$ cat config.mk
export PLATFORM = ihp-sg13g2
export DESIGN_NAME = motor_cmd_sched
export DESIGN_NICKNAME = d
export VERILOG_FILES = /design/src/rtl/motor_pkg.sv /design/src/rtl/cmd_fifo.sv /design/src/rtl/motor_cmd_sched.sv
export SDC_FILE = /design/constraint.sdc
export NUM_CORES = 1
export LEC_CHECK = 0
export BUFFER_PORTS_ARGS = -buffer_cell sg13g2_buf_2
export CAP_MARGIN = 5
export CORE_MARGIN = 20
export CORE_UTILIZATION = 30
export CTS_BUF_LIST = sg13g2_buf_4
export DETAILED_ROUTE_END_ITERATION = 10
export HOLD_SLACK_MARGIN = 0.1
export PLACE_DENSITY_LB_ADDON = 0.15
export SETUP_SLACK_MARGIN = 0.15
export SLEW_MARGIN = 20
export SYNTH_ARGS = -nofsm -noshare
export SYNTH_HDL_FRONTEND = slang
export SYNTH_SLANG_ARGS = --single-unit
$ cat constraint.sdc
create_clock -name sysclk -period 3.4 [get_ports sysclk]
set_input_delay 0.17 -clock sysclk [delete_from_list [all_inputs] [get_ports sysclk]]
set_output_delay 0.17 -clock sysclk [all_outputs]
set_load 0.01 [all_outputs]
$ cat src/rtl/motor_pkg.sv
// Shared types and constants for the motor command scheduler.
// Widths here size the FIFO word, the one-hot Motor bus and the position bank.
package motor_pkg;

    localparam int NUM_MOTOR = 6;
    localparam int PN_W      = 10;
    localparam int POS_W     = 16;
    localparam int MIDX_W    = 3;

    typedef enum logic [2:0] {
        WAIT_HOME,
        IDLE,
        ISSUE,
        WAIT_BUSY,
        RUN,
        DONE,
        ERR
    } sched_state_t;

    localparam logic [1:0] ERR_NONE    = 2'b00;
    localparam logic [1:0] ERR_BAD_IDX = 2'b01;
    localparam logic [1:0] ERR_TIMEOUT = 2'b10;

    typedef struct packed {
        logic [MIDX_W-1:0] motor;
        logic              dir;
        logic [PN_W-1:0]   num;
    } cmd_t;

    function automatic logic [NUM_MOTOR-1:0] motorOneHot(input logic [MIDX_W-1:0] idx);
        return NUM_MOTOR'(1) << idx;
    endfunction

endpackage

$ cat src/rtl/cmd_fifo.sv
// Synchronous FIFO with occupancy count; read data is the current head (show-ahead).
// DEPTH must be a power of two so the pointers wrap naturally.
module cmd_fifo #(
    parameter int DEPTH = 4,
    parameter int WIDTH = 8
) (
    input  logic                       sysclk,
    input  logic                       rst_n,
    input  logic                       i_push,
    input  logic [WIDTH-1:0]           i_wdata,
    input  logic                       i_pop,
    output logic [WIDTH-1:0]           o_rdata,
    output logic                       o_full,
    output logic                       o_empty,
    output logic [$clog2(DEPTH):0]     o_count
);

    localparam int AW = $clog2(DEPTH);

    logic [WIDTH-1:0] r_mem [DEPTH];
    logic [AW-1:0]    r_wptr;
    logic [AW-1:0]    r_rptr;
    logic [AW:0]      r_count;
    logic             w_doPush;
    logic             w_doPop;

    assign o_full   = (r_count == (AW+1)'(DEPTH));
    assign o_empty  = (r_count == '0);
    assign o_count  = r_count;
    assign o_rdata  = r_mem[r_rptr];
    assign w_doPush = i_push && !o_full;
    assign w_doPop  = i_pop && !o_empty;

    always_ff @(posedge sysclk) begin
        if (w_doPush) begin
            r_mem[r_wptr] <= i_wdata;
        end
    end

    always_ff @(posedge sysclk or negedge rst_n) begin
        if (!rst_n) begin
            r_wptr  <= '0;
            r_rptr  <= '0;
            r_count <= '0;
        end else begin
            if (w_doPush) begin
                r_wptr <= r_wptr + 1'b1;
            end
            if (w_doPop) begin
                r_rptr <= r_rptr + 1'b1;
            end
            case ({w_doPush, w_doPop})
                2'b10:   r_count <= r_count + 1'b1;
                2'b01:   r_count <= r_count - 1'b1;
                default: r_count <= r_count;
            endcase
        end
    end

endmodule

$ cat src/rtl/motor_cmd_sched.sv
// Command scheduler feeding the Pulse stage: queues motion commands, issues them one at
// a time after homing, waits on the Busy handshake and keeps a signed position per motor.
module motor_cmd_sched
    import motor_pkg::*;
#(
    parameter int FIFO_DEPTH = 4,
    parameter int BUSY_TO    = 255
) (
    input  logic                    sysclk,
    input  logic                    rst_n,
    input  logic                    cmd_valid,
    output logic                    cmd_ready,
    input  logic [MIDX_W-1:0]       cmd_motor,
    input  logic                    cmd_dir,
    input  logic [PN_W-1:0]         cmd_num,
    output logic [NUM_MOTOR-1:0]    Motor,
    output logic [PN_W-1:0]         PulseNum,
    output logic                    MotorDir,
    input  logic                    Busy,
    input  logic [NUM_MOTOR-1:0]    initFlag,
    input  logic [MIDX_W-1:0]       pos_sel,
    output logic signed [POS_W-1:0] pos_out,
    output logic                    sched_busy,
    output logic                    err,
    output logic [1:0]              err_code,
    input  logic                    err_clr
);

    localparam int CNT_W = $clog2(BUSY_TO + 1);

    sched_state_t                 r_state;
    cmd_t                         r_cur;
    logic [CNT_W-1:0]             r_cnt;
    logic [NUM_MOTOR-1:0]         r_initPrev;
    logic signed [POS_W-1:0]      r_pos [NUM_MOTOR];

    cmd_t                         w_inCmd;
    cmd_t                         w_head;
    logic                         w_full;
    logic                         w_empty;
    logic [$clog2(FIFO_DEPTH):0]  w_count;
    logic                         w_accept;
    logic                         w_badIdx;
    logic                         w_push;
    logic                         w_pop;
    logic                         w_homed;
    logic                         w_timeout;
    logic [NUM_MOTOR-1:0]         w_homeRise;
    logic [POS_W-1:0]             w_delta;

    assign w_inCmd    = '{motor: cmd_motor, dir: cmd_dir, num: cmd_num};
    assign cmd_ready  = !w_full;
    assign w_accept   = cmd_valid && cmd_ready;
    assign w_badIdx   = w_accept && (cmd_motor >= MIDX_W'(NUM_MOTOR));
    // Zero-length commands are acknowledged but never reach the queue.
    assign w_push     = w_accept && !w_badIdx && (cmd_num != '0);
    assign w_homed    = &initFlag;
    assign w_pop      = (r_state == IDLE) && w_homed && !w_empty;
    assign w_timeout  = (r_state == WAIT_BUSY) && !Busy && (r_cnt == CNT_W'(BUSY_TO - 1));
    assign w_homeRise = initFlag & ~r_initPrev;
    assign w_delta    = {{(POS_W-PN_W){1'b0}}, r_cur.num};
    assign sched_busy = (r_state != IDLE) || (w_count != '0);
    assign pos_out    = (pos_sel < MIDX_W'(NUM_MOTOR)) ? r_pos[pos_sel] : '0;

    cmd_fifo #(
        .DEPTH (FIFO_DEPTH),
        .WIDTH ($bits(cmd_t))
    ) u_fifo (
        .sysclk  (sysclk),
        .rst_n   (rst_n),
        .i_push  (w_push),
        .i_wdata (w_inCmd),
        .i_pop   (w_pop),
        .o_rdata (w_head),
        .o_full  (w_full),
        .o_empty (w_empty),
        .o_count (w_count)
    );

    always_ff @(posedge sysclk or negedge rst_n) begin
        if (!rst_n) begin
            r_state  <= WAIT_HOME;
            r_cur    <= '0;
            r_cnt    <= '0;
            Motor    <= '0;
            PulseNum <= '0;
            MotorDir <= 1'b0;
            err      <= 1'b0;
            err_code <= ERR_NONE;
        end else begin
            // Later assignments win, so a fresh error overrides a same-cycle clear.
            if (err_clr) begin
                err      <= 1'b0;
                err_code <= ERR_NONE;
            end
            if (w_badIdx) begin
                err      <= 1'b1;
                err_code <= ERR_BAD_IDX;
            end
            if (w_timeout) begin
                err      <= 1'b1;
                err_code <= ERR_TIMEOUT;
            end

            case (r_state)
                WAIT_HOME: begin
                    if (w_homed) begin
                        r_state <= IDLE;
                    end
                end
                IDLE: begin
                    if (!w_homed) begin
                        r_state <= WAIT_HOME;
                    end else if (w_pop) begin
                        r_cur    <= w_head;
                        Motor    <= motorOneHot(w_head.motor);
                        PulseNum <= w_head.num;
                        MotorDir <= w_head.dir;
                        r_state  <= ISSUE;
                    end
                end
                ISSUE: begin
                    r_cnt   <= '0;
                    r_state <= WAIT_BUSY;
                end
                WAIT_BUSY: begin
                    if (Busy) begin
                        r_state <= RUN;
                    end else if (w_timeout) begin
                        Motor    <= '0;
                        PulseNum <= '0;
                        r_state  <= ERR;
                    end else begin
                        r_cnt <= r_cnt + 1'b1;
                    end
                end
                RUN: begin
                    if (!Busy) begin
                        Motor    <= '0;
                        PulseNum <= '0;
                        r_state  <= DONE;
                    end
                end
                DONE: begin
                    r_state <= IDLE;
                end
                ERR: begin
                    if (err_clr) begin
                        r_state <= IDLE;
                    end
                end
                default: begin
                    r_state <= WAIT_HOME;
                end
            endcase
        end
    end

    // A homing edge zeroes that motor's position and beats a same-cycle DONE update.
    always_ff @(posedge sysclk or negedge rst_n) begin
        if (!rst_n) begin
            r_initPrev <= '0;
            for (int i = 0; i < NUM_MOTOR; i++) begin
                r_pos[i] <= '0;
            end
        end else begin
            r_initPrev <= initFlag;
            for (int i = 0; i < NUM_MOTOR; i++) begin
                if (w_homeRise[i]) begin
                    r_pos[i] <= '0;
                end else if ((r_state == DONE) && (r_cur.motor == MIDX_W'(i))) begin
                    r_pos[i] <= r_cur.dir ? (r_pos[i] - w_delta) : (r_pos[i] + w_delta);
                end
            end
        end
    end

endmodule

==> impl_metrics.tcl, run 1 <==
set metrics [dict create \
    maxCapViolCount 0 \
    drv_fanout 0 \
    grt_first_pass_wirelength_um 90300 \
    final_nets 1845 \
    rsz0062_at_grt "no" \
    cpMostUsedCell "buf_1" \
    yosys.area.top_type_share_pct 39.4 \
    cts_setup_buffers 0 \
    critPathMaxFanout 7 \
    avgViaCountPerCell 6.40 \
    status "finished, final reports clean" \
    required_ns 3.70 \
    htree_levels 3 \
    grt_use_total_pct 6.98 \
    max-slew-margin-rel_pct 74.9 \
    antenna_found_initial 0 \
    ctsResizeCount 0 \
    yosysMostFrequentCell "nor2_1" \
    crit_slowest_cell "nand3_1" \
    period_share_pct 84.0 \
    clkTransAtPathRegs_ns 0.05 \
    slowest_delay_ns 0.35 \
    drc 0 \
    dp_hpwl_um 47100 \
    routed_wl_um 60100 \
    min_path_type "in2reg" \
    cts_buffers 51 \
    cts_tree "done" \
    tightest_slew_ns 0.630 \
    synth_common_cells "219 x nor2_1, 209 x dfrbpq_1, 196 x buf_1" \
    core_region_area_mm2 0.0855 \
    drive_above_1_share_pct 7.95 \
    yosys_warnings 1 \
    syn_area_per_cell_um2 15.1 \
    path_delay_family "simple AND/OR/NAND/NOR gates" \
    placed_cell_area_mm2 0.0260 \
    start_kind "flop" \
    leakage_nw 3730 \
    syn_to_final_growth_pct 5.78 \
    initial_core_util_pct 30.4 \
    detail-route-antenna-nets 0 \
    grt_overflow 0 \
    grt_max_degree 9 \
    clk_path_buf_depth 3 \
    hold_violations 0 \
    fin_crit_ns 2.86 \
    fin_util_pct 32.1 \
    cts_sinks 209 \
    synth_top_cell_by_area "dfrbpq_1" \
    synth_ff_type "dfrbpq_1" \
    dieWidth_um 334 \
    synth.distinct_cells 37 \
    ys_seq_area_share_pct 39.4 \
    die_area_mm2 0.112 \
    gp_congestion 0.490 \
    wl_per_cell_um 32.5 \
    critPathArrivalTime_ns 3.16 \
    portBuffers 65 \
    fmax_mhz 350 \
    worstSetupEndpointType "flop" \
    io_pins 66 \
    min_from "initFlag[3]" \
    nWellTaps 0 \
    drt_iter0_drc 590 \
    vias 11800 \
    hold_buffers 27 \
    drv_slew 0 \
    powerDensity_mw_per_mm2 316 \
    n_antenna_cell 0 \
    first_global_vias 12200 \
    finalSetupViolCount 0 \
    netlist_area_mm2 0.0260 \
    synth_area_leaders "dfrbpq_1 39%, mux2_1 6.6%, nor2_1 6.1%" \
    crit_buf_inv 3 \
    criticalPathCategory "reg2reg" \
    root_buffer "buf_4" \
    clock_latency_ns 0.44 \
    r2r-start "r_cur[2]$_DFFE_PN0P_" \
    crit_start "r_cur[2]$_DFFE_PN0P_" \
    drt-pass1-iter-count 5 \
    final_area_mm2 0.0275 \
    finClkSkew_ns 0.0334 \
    path_cells "or4_1, buf_1, nor3_2, o21ai_1, and2_1, buf_1, buf_1, nor3_1, o21ai_1, nand4_1, nand3_1, nor4_1, nor4_1, nand2b_1" \
    rows 77 \
    ys_seq_elements 209 \
    hold_slack_ns 0.230 \
    netlist_instances 1715 \
    chipHeight_um 334 \
    setup_tns_ns 0 \
    vdd_drop_max_uv 19700 \
]
-- power breakdown --
part,internal (mW),switching [mW]
clock network,0.650,0.720
logic,1.26,1.59
registers,4.16,0.318
-- layout make-up --
type / instances / area, um2
Clock buffer: 57 / 827
Clock inverter: 29 / 191
Fill cell: 5677 / 58000
Inverter: 61 / 332
Multi-Input combinational cell: 1208 / 13400
Sequential cell: 209 / 10200
Tie cell: 56 / 406
Timing Repair Buffer: 230 / 2040
-- state kept, by name (all words and copies together), names as in the netlist --
register / cells
Motor: 6
PulseNum: 10
err: 1
err_code: 2
r_cnt: 8
r_cur: 14
r_initPrev: 6
r_pos: 96
r_state: 3
u_fifo.o_count: 3
u_fifo.r_mem: 56
u_fifo.r_rptr: 2
u_fifo.r_wptr: 2
-- worst register-to-register path, stage delays in order (launching register included) --
cell	delay, ns
dfrbpq_1	0.24
or4_1	0.29
buf_1	0.17
nor3_2	0.24
o21ai_1	0.19
and2_1	0.14
buf_1	0.15
buf_1	0.15
nor3_1	0.13
o21ai_1	0.13
nand4_1	0.09
nand3_1	0.35
nor4_1	0.27
nor4_1	0.10
nand2b_1	0.10
-- path summary, 6_finish.rpt --
path,endpoint,slack (ns),depth (start not counted)
worst max-delay path,r_pos[63]$_DFFE_PN0P_,0.54,14
worst min-delay path,r_initPrev[3]$_DFF_PN0_,0.23,2
worst max register to register,r_pos[63]$_DFFE_PN0P_,0.54,14
worst min register to register,PulseNum[7]$_DFFE_PN0P_,0.30,2
max in group asynchronous,r_pos[46]$_DFFE_PN0P_,2.13,5
min in group asynchronous,r_pos[23]$_DFFE_PN0P_,0.41,2
-- metal layers --
layer   track usage (%)  share of wire (%)  wire [um]  vias to the layer above
Metal1                -                  -          -                     6098
Metal2             17.1                 53      31900                     5509
Metal3             11.4                 45      27100                      225
Metal4                0                1.9       1140                        0
Metal5                0                  0          0                        -
-- kinds of logic (layout without fill, tap and decap cells) --
logic type             Yosys count  in the layout  synth area share (%)
XOR/XNOR                       141            141                  7.88
multiplexers                   125            125                  11.0
AND/OR/NAND/NOR                674            674                  22.6
AO/OA/AOI/OAI                  268            268                  10.3
flip-flops                     209            209                  39.4
other                            1             56                0.0279
buffers and inverters          297            377                  8.79
-- through the flow --
stage | cells | worst slack [ns] | power (mW)
4_1_cts | 1850 | 0.549 | 8.74
3_3_place_gp | 1737 | 0.649 | 7.33
5_1_grt | 1850 | 0.251 | 9.20
6_report | 1850 | 0.544 | 8.70
3_5_place_dp | 1737 | 0.562 | 7.35
2_1_floorplan | 1770 | 1.27 | 6.72
-- cells in the final DEF, fill, tap and decap left out, drive strengths merged --
cell         instances
or4                  6
nand3               40
a22oi               18
nor3                59
and4                 8
xnor2              103
o21ai              130
nor2               219
a21o                15
mux2                95
and2                30
or2                 22
dfrbpq             209
nor4                23
nand2b              50
nand4               20
a21oi               80
nand2              115
and3                21
buf                260
a221oi              25
nor2b               42
nand3b               6
or3                 13
xor2                38
mux4                30
tiehi               56
inv                 90
dlygate4sd3         27
No activity file was read; power rests on OpenSTA's default activity.
==> run 2: changes to the inputs <==
Clock period 3.4 ns to 2.8 ns, I/O delays scaled along.
==> run 2 against run 1 <==
Compared with the run above:
- combinational power grew 24%
- hold slack lost 0.048 ns
- register-to-register slack lost 0.19 ns
- sequential cell count is the same
- final area grew 1.8%
- via count grew 0.42%
- routed wire length grew 0.35%
- final cell count grew 2.9%
- clock skew grew 0.022 ns
- setup slack lost 0.19 ns
- largest cell class unchanged
==> impl_metrics.tcl, run 2 (same netlist as run 1, synthesis figures left out) <==
set metrics [dict create \
    max-slew-margin-rel_pct 65.7 \
    required_ns 3.10 \
    maxCapViolCount 0 \
    drv_slew 0 \
    avgViaCountPerCell 6.24 \
    clock_latency_ns 0.45 \
    fillers 5664 \
    antenna_found_initial 0 \
    setup_tns_ns 0 \
    cts_sinks 209 \
    core_region_area_mm2 0.0855 \
    fin_util_pct 32.7 \
    top_register "r_pos" \
    io_pins 66 \
    clkTransAtPathRegs_ns 0.05 \
    start_kind "flop" \
    critPathMaxFanout 8 \
    drt_iter0_drc 595 \
    worstSetupEndpointType "flop" \
    status "finished, final reports clean" \
    fmax_mhz 408 \
    hold_slack_ns 0.182 \
    chipHeight_um 334 \
    rows 77 \
    largest_reg_flops 96 \
    initial_core_util_pct 30.4 \
    leakage_nw 3700 \
    drive_above_1_share_pct 9.40 \
    nWellTaps 0 \
    grt_overflow 0 \
    gp_congestion 0.493 \
    vdd_drop_max_uv 6270 \
    tightest_slew_ns 0.861 \
    drv_fanout 0 \
    finalSetupViolCount 0 \
    final_nets 1897 \
    grt_first_pass_wirelength_um 89000 \
    root_buffer "buf_4" \
    critPathArrivalTime_ns 2.75 \
    clk_path_buf_depth 3 \
    htree_levels 3 \
    criticalPathCategory "reg2reg" \
    final_cell_mix "218 x nor2_1, 209 x dfrbpq_1, 165 x buf_1, 130 x o21ai_1, 115 x nand2_1" \
    fin_crit_ns 2.45 \
    wl_per_cell_um 31.7 \
    vias 11900 \
    first_global_vias 12000 \
    die_area_mm2 0.112 \
    reg_top3 "r_pos x96, u_fifo.r_mem x56, r_cur x14" \
    cts_tree "done" \
    finClkSkew_ns 0.0552 \
    detail-route-antenna-nets 0 \
    portBuffers 65 \
    post_layout_nonfiller_instances 1904 \
    n_antenna_cell 0 \
    drc 0 \
    grt_use_total_pct 6.95 \
    grt_max_degree 9 \
    hold_violations 0 \
    drt-pass1-iter-count 5 \
    period_share_pct 87.5 \
    powerDensity_mw_per_mm2 381 \
    rsz0062_at_grt "no" \
    min_path_type "in2async" \
    dp_hpwl_um 47300 \
    dieWidth_um 334 \
    dp.cells 1761 \
    syn_to_final_growth_pct 7.66 \
    routed_wl_um 60300 \
    final_common_cell "nor2_1" \
    cts_buffers 52 \
]
==> run 2: power breakdown <==
| group | internal, mW | switching, mW | total [mW] |
|---|---|---|---|
| Combinational | 1.58 | 1.95 | 3.53 |
| Clock | 0.795 | 0.888 | 1.69 |
| Sequential | 5.05 | 0.397 | 5.45 |
==> run 2: worst paths after layout <==
path | start | end | slack (ns) | cells after the start
worst max-delay path | r_cur[1]$_DFFE_PN0P_ | r_pos[46]$_DFFE_PN0P_ | 0.35 | 16
worst min-delay path | rst_n | r_pos[41]$_DFFE_PN0P_ | 0.18 | 2
worst max register to register | r_cur[1]$_DFFE_PN0P_ | r_pos[46]$_DFFE_PN0P_ | 0.35 | 16
worst min register to register | PulseNum[4]$_DFFE_PN0P_ | PulseNum[4]$_DFFE_PN0P_ | 0.30 | 2
max in group asynchronous | rst_n | r_pos[51]$_DFFE_PN0P_ | 2.00 | 4
min in group sysclk | initFlag[2] | r_initPrev[2]$_DFF_PN0_ | 0.21 | 2
==> run 2: layout make-up <==
cell class / count / area [um2] / share of cell area (%)
Clock buffer: 57 / 827 / 2.96
Timing Repair Buffer: 281 / 2460 / 8.81
Clock inverter: 32 / 212 / 0.759
Inverter: 61 / 332 / 1.19
Sequential cell: 209 / 10200 / 36.6
Multi-Input combinational cell: 1208 / 13500 / 48.2
Tie cell: 56 / 406 / 1.45
==> run 2: repair_timing <==
action	CTS	global route
resized for setup	0	17
pin swaps	1	13
endpoints found under the hold margin	77	0
setup buffers	2	26
endpoints found under the setup margin	2	36
hold buffers	26	0
==> run 2: through the flow <==
step           power [mW]  setup slack (ns)  cell area, um2
3_3_place_gp         8.93             0.205           26200
6_report             10.7             0.351           28000
5_1_grt              11.3             0.128           28000
4_1_cts              10.7             0.164           27700
3_5_place_dp         8.95             0.162           26200
2_1_floorplan        8.16             0.666           26400
==> run 2: worst max-delay path, stage by stage (launching register included) <==
cell      delay, ns
dfrbpq_1       0.21
buf_1          0.15
or2_1          0.16
buf_1          0.12
nor3_1         0.13
a221oi_1       0.06
buf_2          0.11
a221oi_1       0.13
buf_2          0.13
o21ai_1        0.10
nor2_1         0.14
a21oi_1        0.15
o21ai_1        0.18
buf_2          0.17
nand4_1        0.12
o21ai_1        0.07
mux2_1         0.17
==> run 2: routing by layer <==
metal   up-vias  GRT usage (%)  routed length [um]
Metal2     5463           16.7               31500
Metal5        -              0                   7
Metal4        2         0.0607                1360
Metal1     6200              -                   -
Metal3      217           11.5               27400
==> run 3: changes to the inputs <==
Settings changed: RECOVER_POWER from default to 100.
==> run 3 against run 2 <==
Compared with the run above:
- setup slack got worse by 0.066 ns
- power decreased by 0.34%
- non-clock buffer count unchanged
- hold slack gained 0.024 ns
- sequential share of layout area rose by 0.20 points
- sequential power about the same
- first-iteration DRC count grew 1.7%
- die area stayed put
- sequential cell count is the same
- clock power hardly changed
- largest power group unchanged
==> impl_metrics.tcl, run 3 (same netlist as run 1, synthesis figures left out) <==
set metrics [dict create \
    status "finished, final reports clean" \
    maxCapViolCount 0 \
    cts_buffers 52 \
    multiInputGateArea_mm2 0.0134 \
    leakage_nw 3700 \
    clk_path_buf_depth 3 \
    first_global_vias 12000 \
    tightest_slew_ns 0.835 \
    grt_first_pass_wirelength_um 89000 \
    powerDensity_mw_per_mm2 382 \
    antenna_found_initial 0 \
    hold_slack_ns 0.206 \
    fillers 5696 \
    root_buffer "buf_4" \
    grt_overflow 0 \
    gp_congestion 0.493 \
    drc 0 \
    avgViaCountPerCell 6.26 \
    required_ns 3.08 \
    r2r-start "r_cur[10]$_DFFE_PN0P_" \
    switching_share_pct 30.4 \
    power.share.sequential_pct 51.2 \
    clkPwrFrac_pct 15.8 \
    drv_fanout 0 \
    post_layout_nonfiller_instances 1904 \
    vias 11900 \
    clkTransAtPathRegs_ns 0.04 \
    min_from "initFlag[2]" \
    core_region_area_mm2 0.0855 \
    htree_levels 3 \
    critPathMaxFanout 8 \
    p_int_mw 7.39 \
    start_kind "flop" \
    io_pins 66 \
    crit_start "r_cur[10]$_DFFE_PN0P_" \
    dp_hpwl_um 47300 \
    nWellTaps 0 \
    portBuffers 65 \
    period_share_pct 89.8 \
    die_area_mm2 0.112 \
    critPathArrivalTime_ns 2.80 \
    drv_slew 0 \
    grt_use_total_pct 6.95 \
    worstSetupEndpointType "flop" \
    min_path_type "in2reg" \
    fmax_mhz 398 \
    finClkSkew_ns 0.0522 \
    rsz0062_at_grt "no" \
    routed_wl_um 60300 \
    dieWidth_um 334 \
    drt_iter0_drc 605 \
    finalSetupViolCount 0 \
    criticalPathCategory "reg2reg" \
    vdd_drop_max_uv 7580 \
    fin_util_pct 32.5 \
    drt-pass1-iter-count 4 \
    hold_violations 0 \
    drive_above_1_share_pct 6.20 \
    fin_crit_ns 2.51 \
    n_antenna_cell 0 \
    clock_latency_ns 0.45 \
    detail-route-antenna-nets 0 \
    cts_tree "done" \
    cts_sinks 209 \
    chipHeight_um 334 \
    final_cell_mix "219 x nor2_1, 219 x buf_1, 209 x dfrbpq_1, 130 x o21ai_1, 115 x nand2_1" \
    reg_top3 "r_pos x96, u_fifo.r_mem x56, r_cur x14" \
    dp.cells 1761 \
    final-seq-area_mm2 0.0102 \
    largest_reg_flops 96 \
    syn_to_final_growth_pct 7.06 \
    initial_core_util_pct 30.4 \
    p_sw_mw 3.23 \
    final_nets 1897 \
    p_comb_share_pct 32.9 \
    wl_per_cell_um 31.7 \
    setup_tns_ns 0 \
    grt_max_degree 9 \
    rows 77 \
    max-slew-margin-rel_pct 66.7 \
    top_register "r_pos" \
]
-- run 3: changes by cell type in the layout (fill, tap and decap cells not counted), moves of 2 or more --
cell	delta
buf_1	+54
buf_2	-53
nor4_1	+2
nor4_2	-2
-- run 3: final cells by class --
class                   count  share of cell area (%)
tie cells                  56                    1.46
repair buffers            281                    8.46
inverters                  61                    1.19
multi-input cells        1208                    48.3
clock buffers              57                    2.97
clock inverters            32                   0.763
flip-flops and latches    209                    36.8
-- run 3: routing by layer --
metal | global-route usage [%] | wire length [um] | up-vias
Metal3 | 11.5 | 27400 | 225
Metal1 | - | - | 6202
Metal2 | 16.7 | 31400 | 5487
Metal4 | 0.0607 | 1470 | 0
Metal5 | 0 | 0 | -
-- run 3: through the flow --
step | setup slack [ns] | area [um2] | power [mW]
2_1_floorplan | 0.666 | 26400 | 8.16
3_3_place_gp | 0.205 | 26200 | 8.93
3_5_place_dp | 0.162 | 26200 | 8.95
4_1_cts | 0.164 | 27700 | 10.7
5_1_grt | 0.0587 | 27800 | 11.2
6_report | 0.285 | 27800 | 10.6
-- run 3: critical path, cell delays in order, from the launching register on --
cell and delay [ns]:
dfrbpq_1 0.26, buf_1 0.21, buf_1 0.18, buf_2 0.15, or3_1 0.15, and2_1 0.24, buf_1 0.19, nor3_1 0.07
o21ai_1 0.17, nand4_1 0.14, nand3_1 0.08, buf_2 0.14, mux2_1 0.20, or3_1 0.13, a21oi_1 0.07
-- run 3: worst paths after layout --
check	to	slack, ns	cells after the start
worst max-delay path	r_pos[62]$_DFFE_PN0P_	0.29	14
worst min-delay path	r_initPrev[2]$_DFF_PN0_	0.21	2
worst max register to register	r_pos[62]$_DFFE_PN0P_	0.29	14
worst min register to register	PulseNum[4]$_DFFE_PN0P_	0.30	2
max in group asynchronous	r_pos[51]$_DFFE_PN0P_	1.84	4
min in group asynchronous	r_pos[41]$_DFFE_PN0P_	0.34	2
-- run 3: power by group through the flow --
| stage | combinational (mW) | sequential (mW) | clock [mW] |
|---|---|---|---|
| floorplan | 2.89 | 5.28 | 0 |
| global placement | 3.44 | 5.49 | 0 |
| detailed placement | 3.45 | 5.51 | 0 |
| CTS | 3.49 | 5.45 | 1.72 |
| global route | 3.87 | 5.52 | 1.84 |
| finish | 3.50 | 5.44 | 1.68 |
-- run 3: repair_timing --
| item | 4_1_cts | 5_1_grt |
|---|---|---|
| setup endpoints to repair | 2 | 36 |
| gates resized for setup | 0 | 17 |
| setup buffers | 2 | 26 |
| endpoints found under the hold margin | 77 | 0 |
| pin swaps | 1 | 13 |
| hold buffers | 26 | 0 |
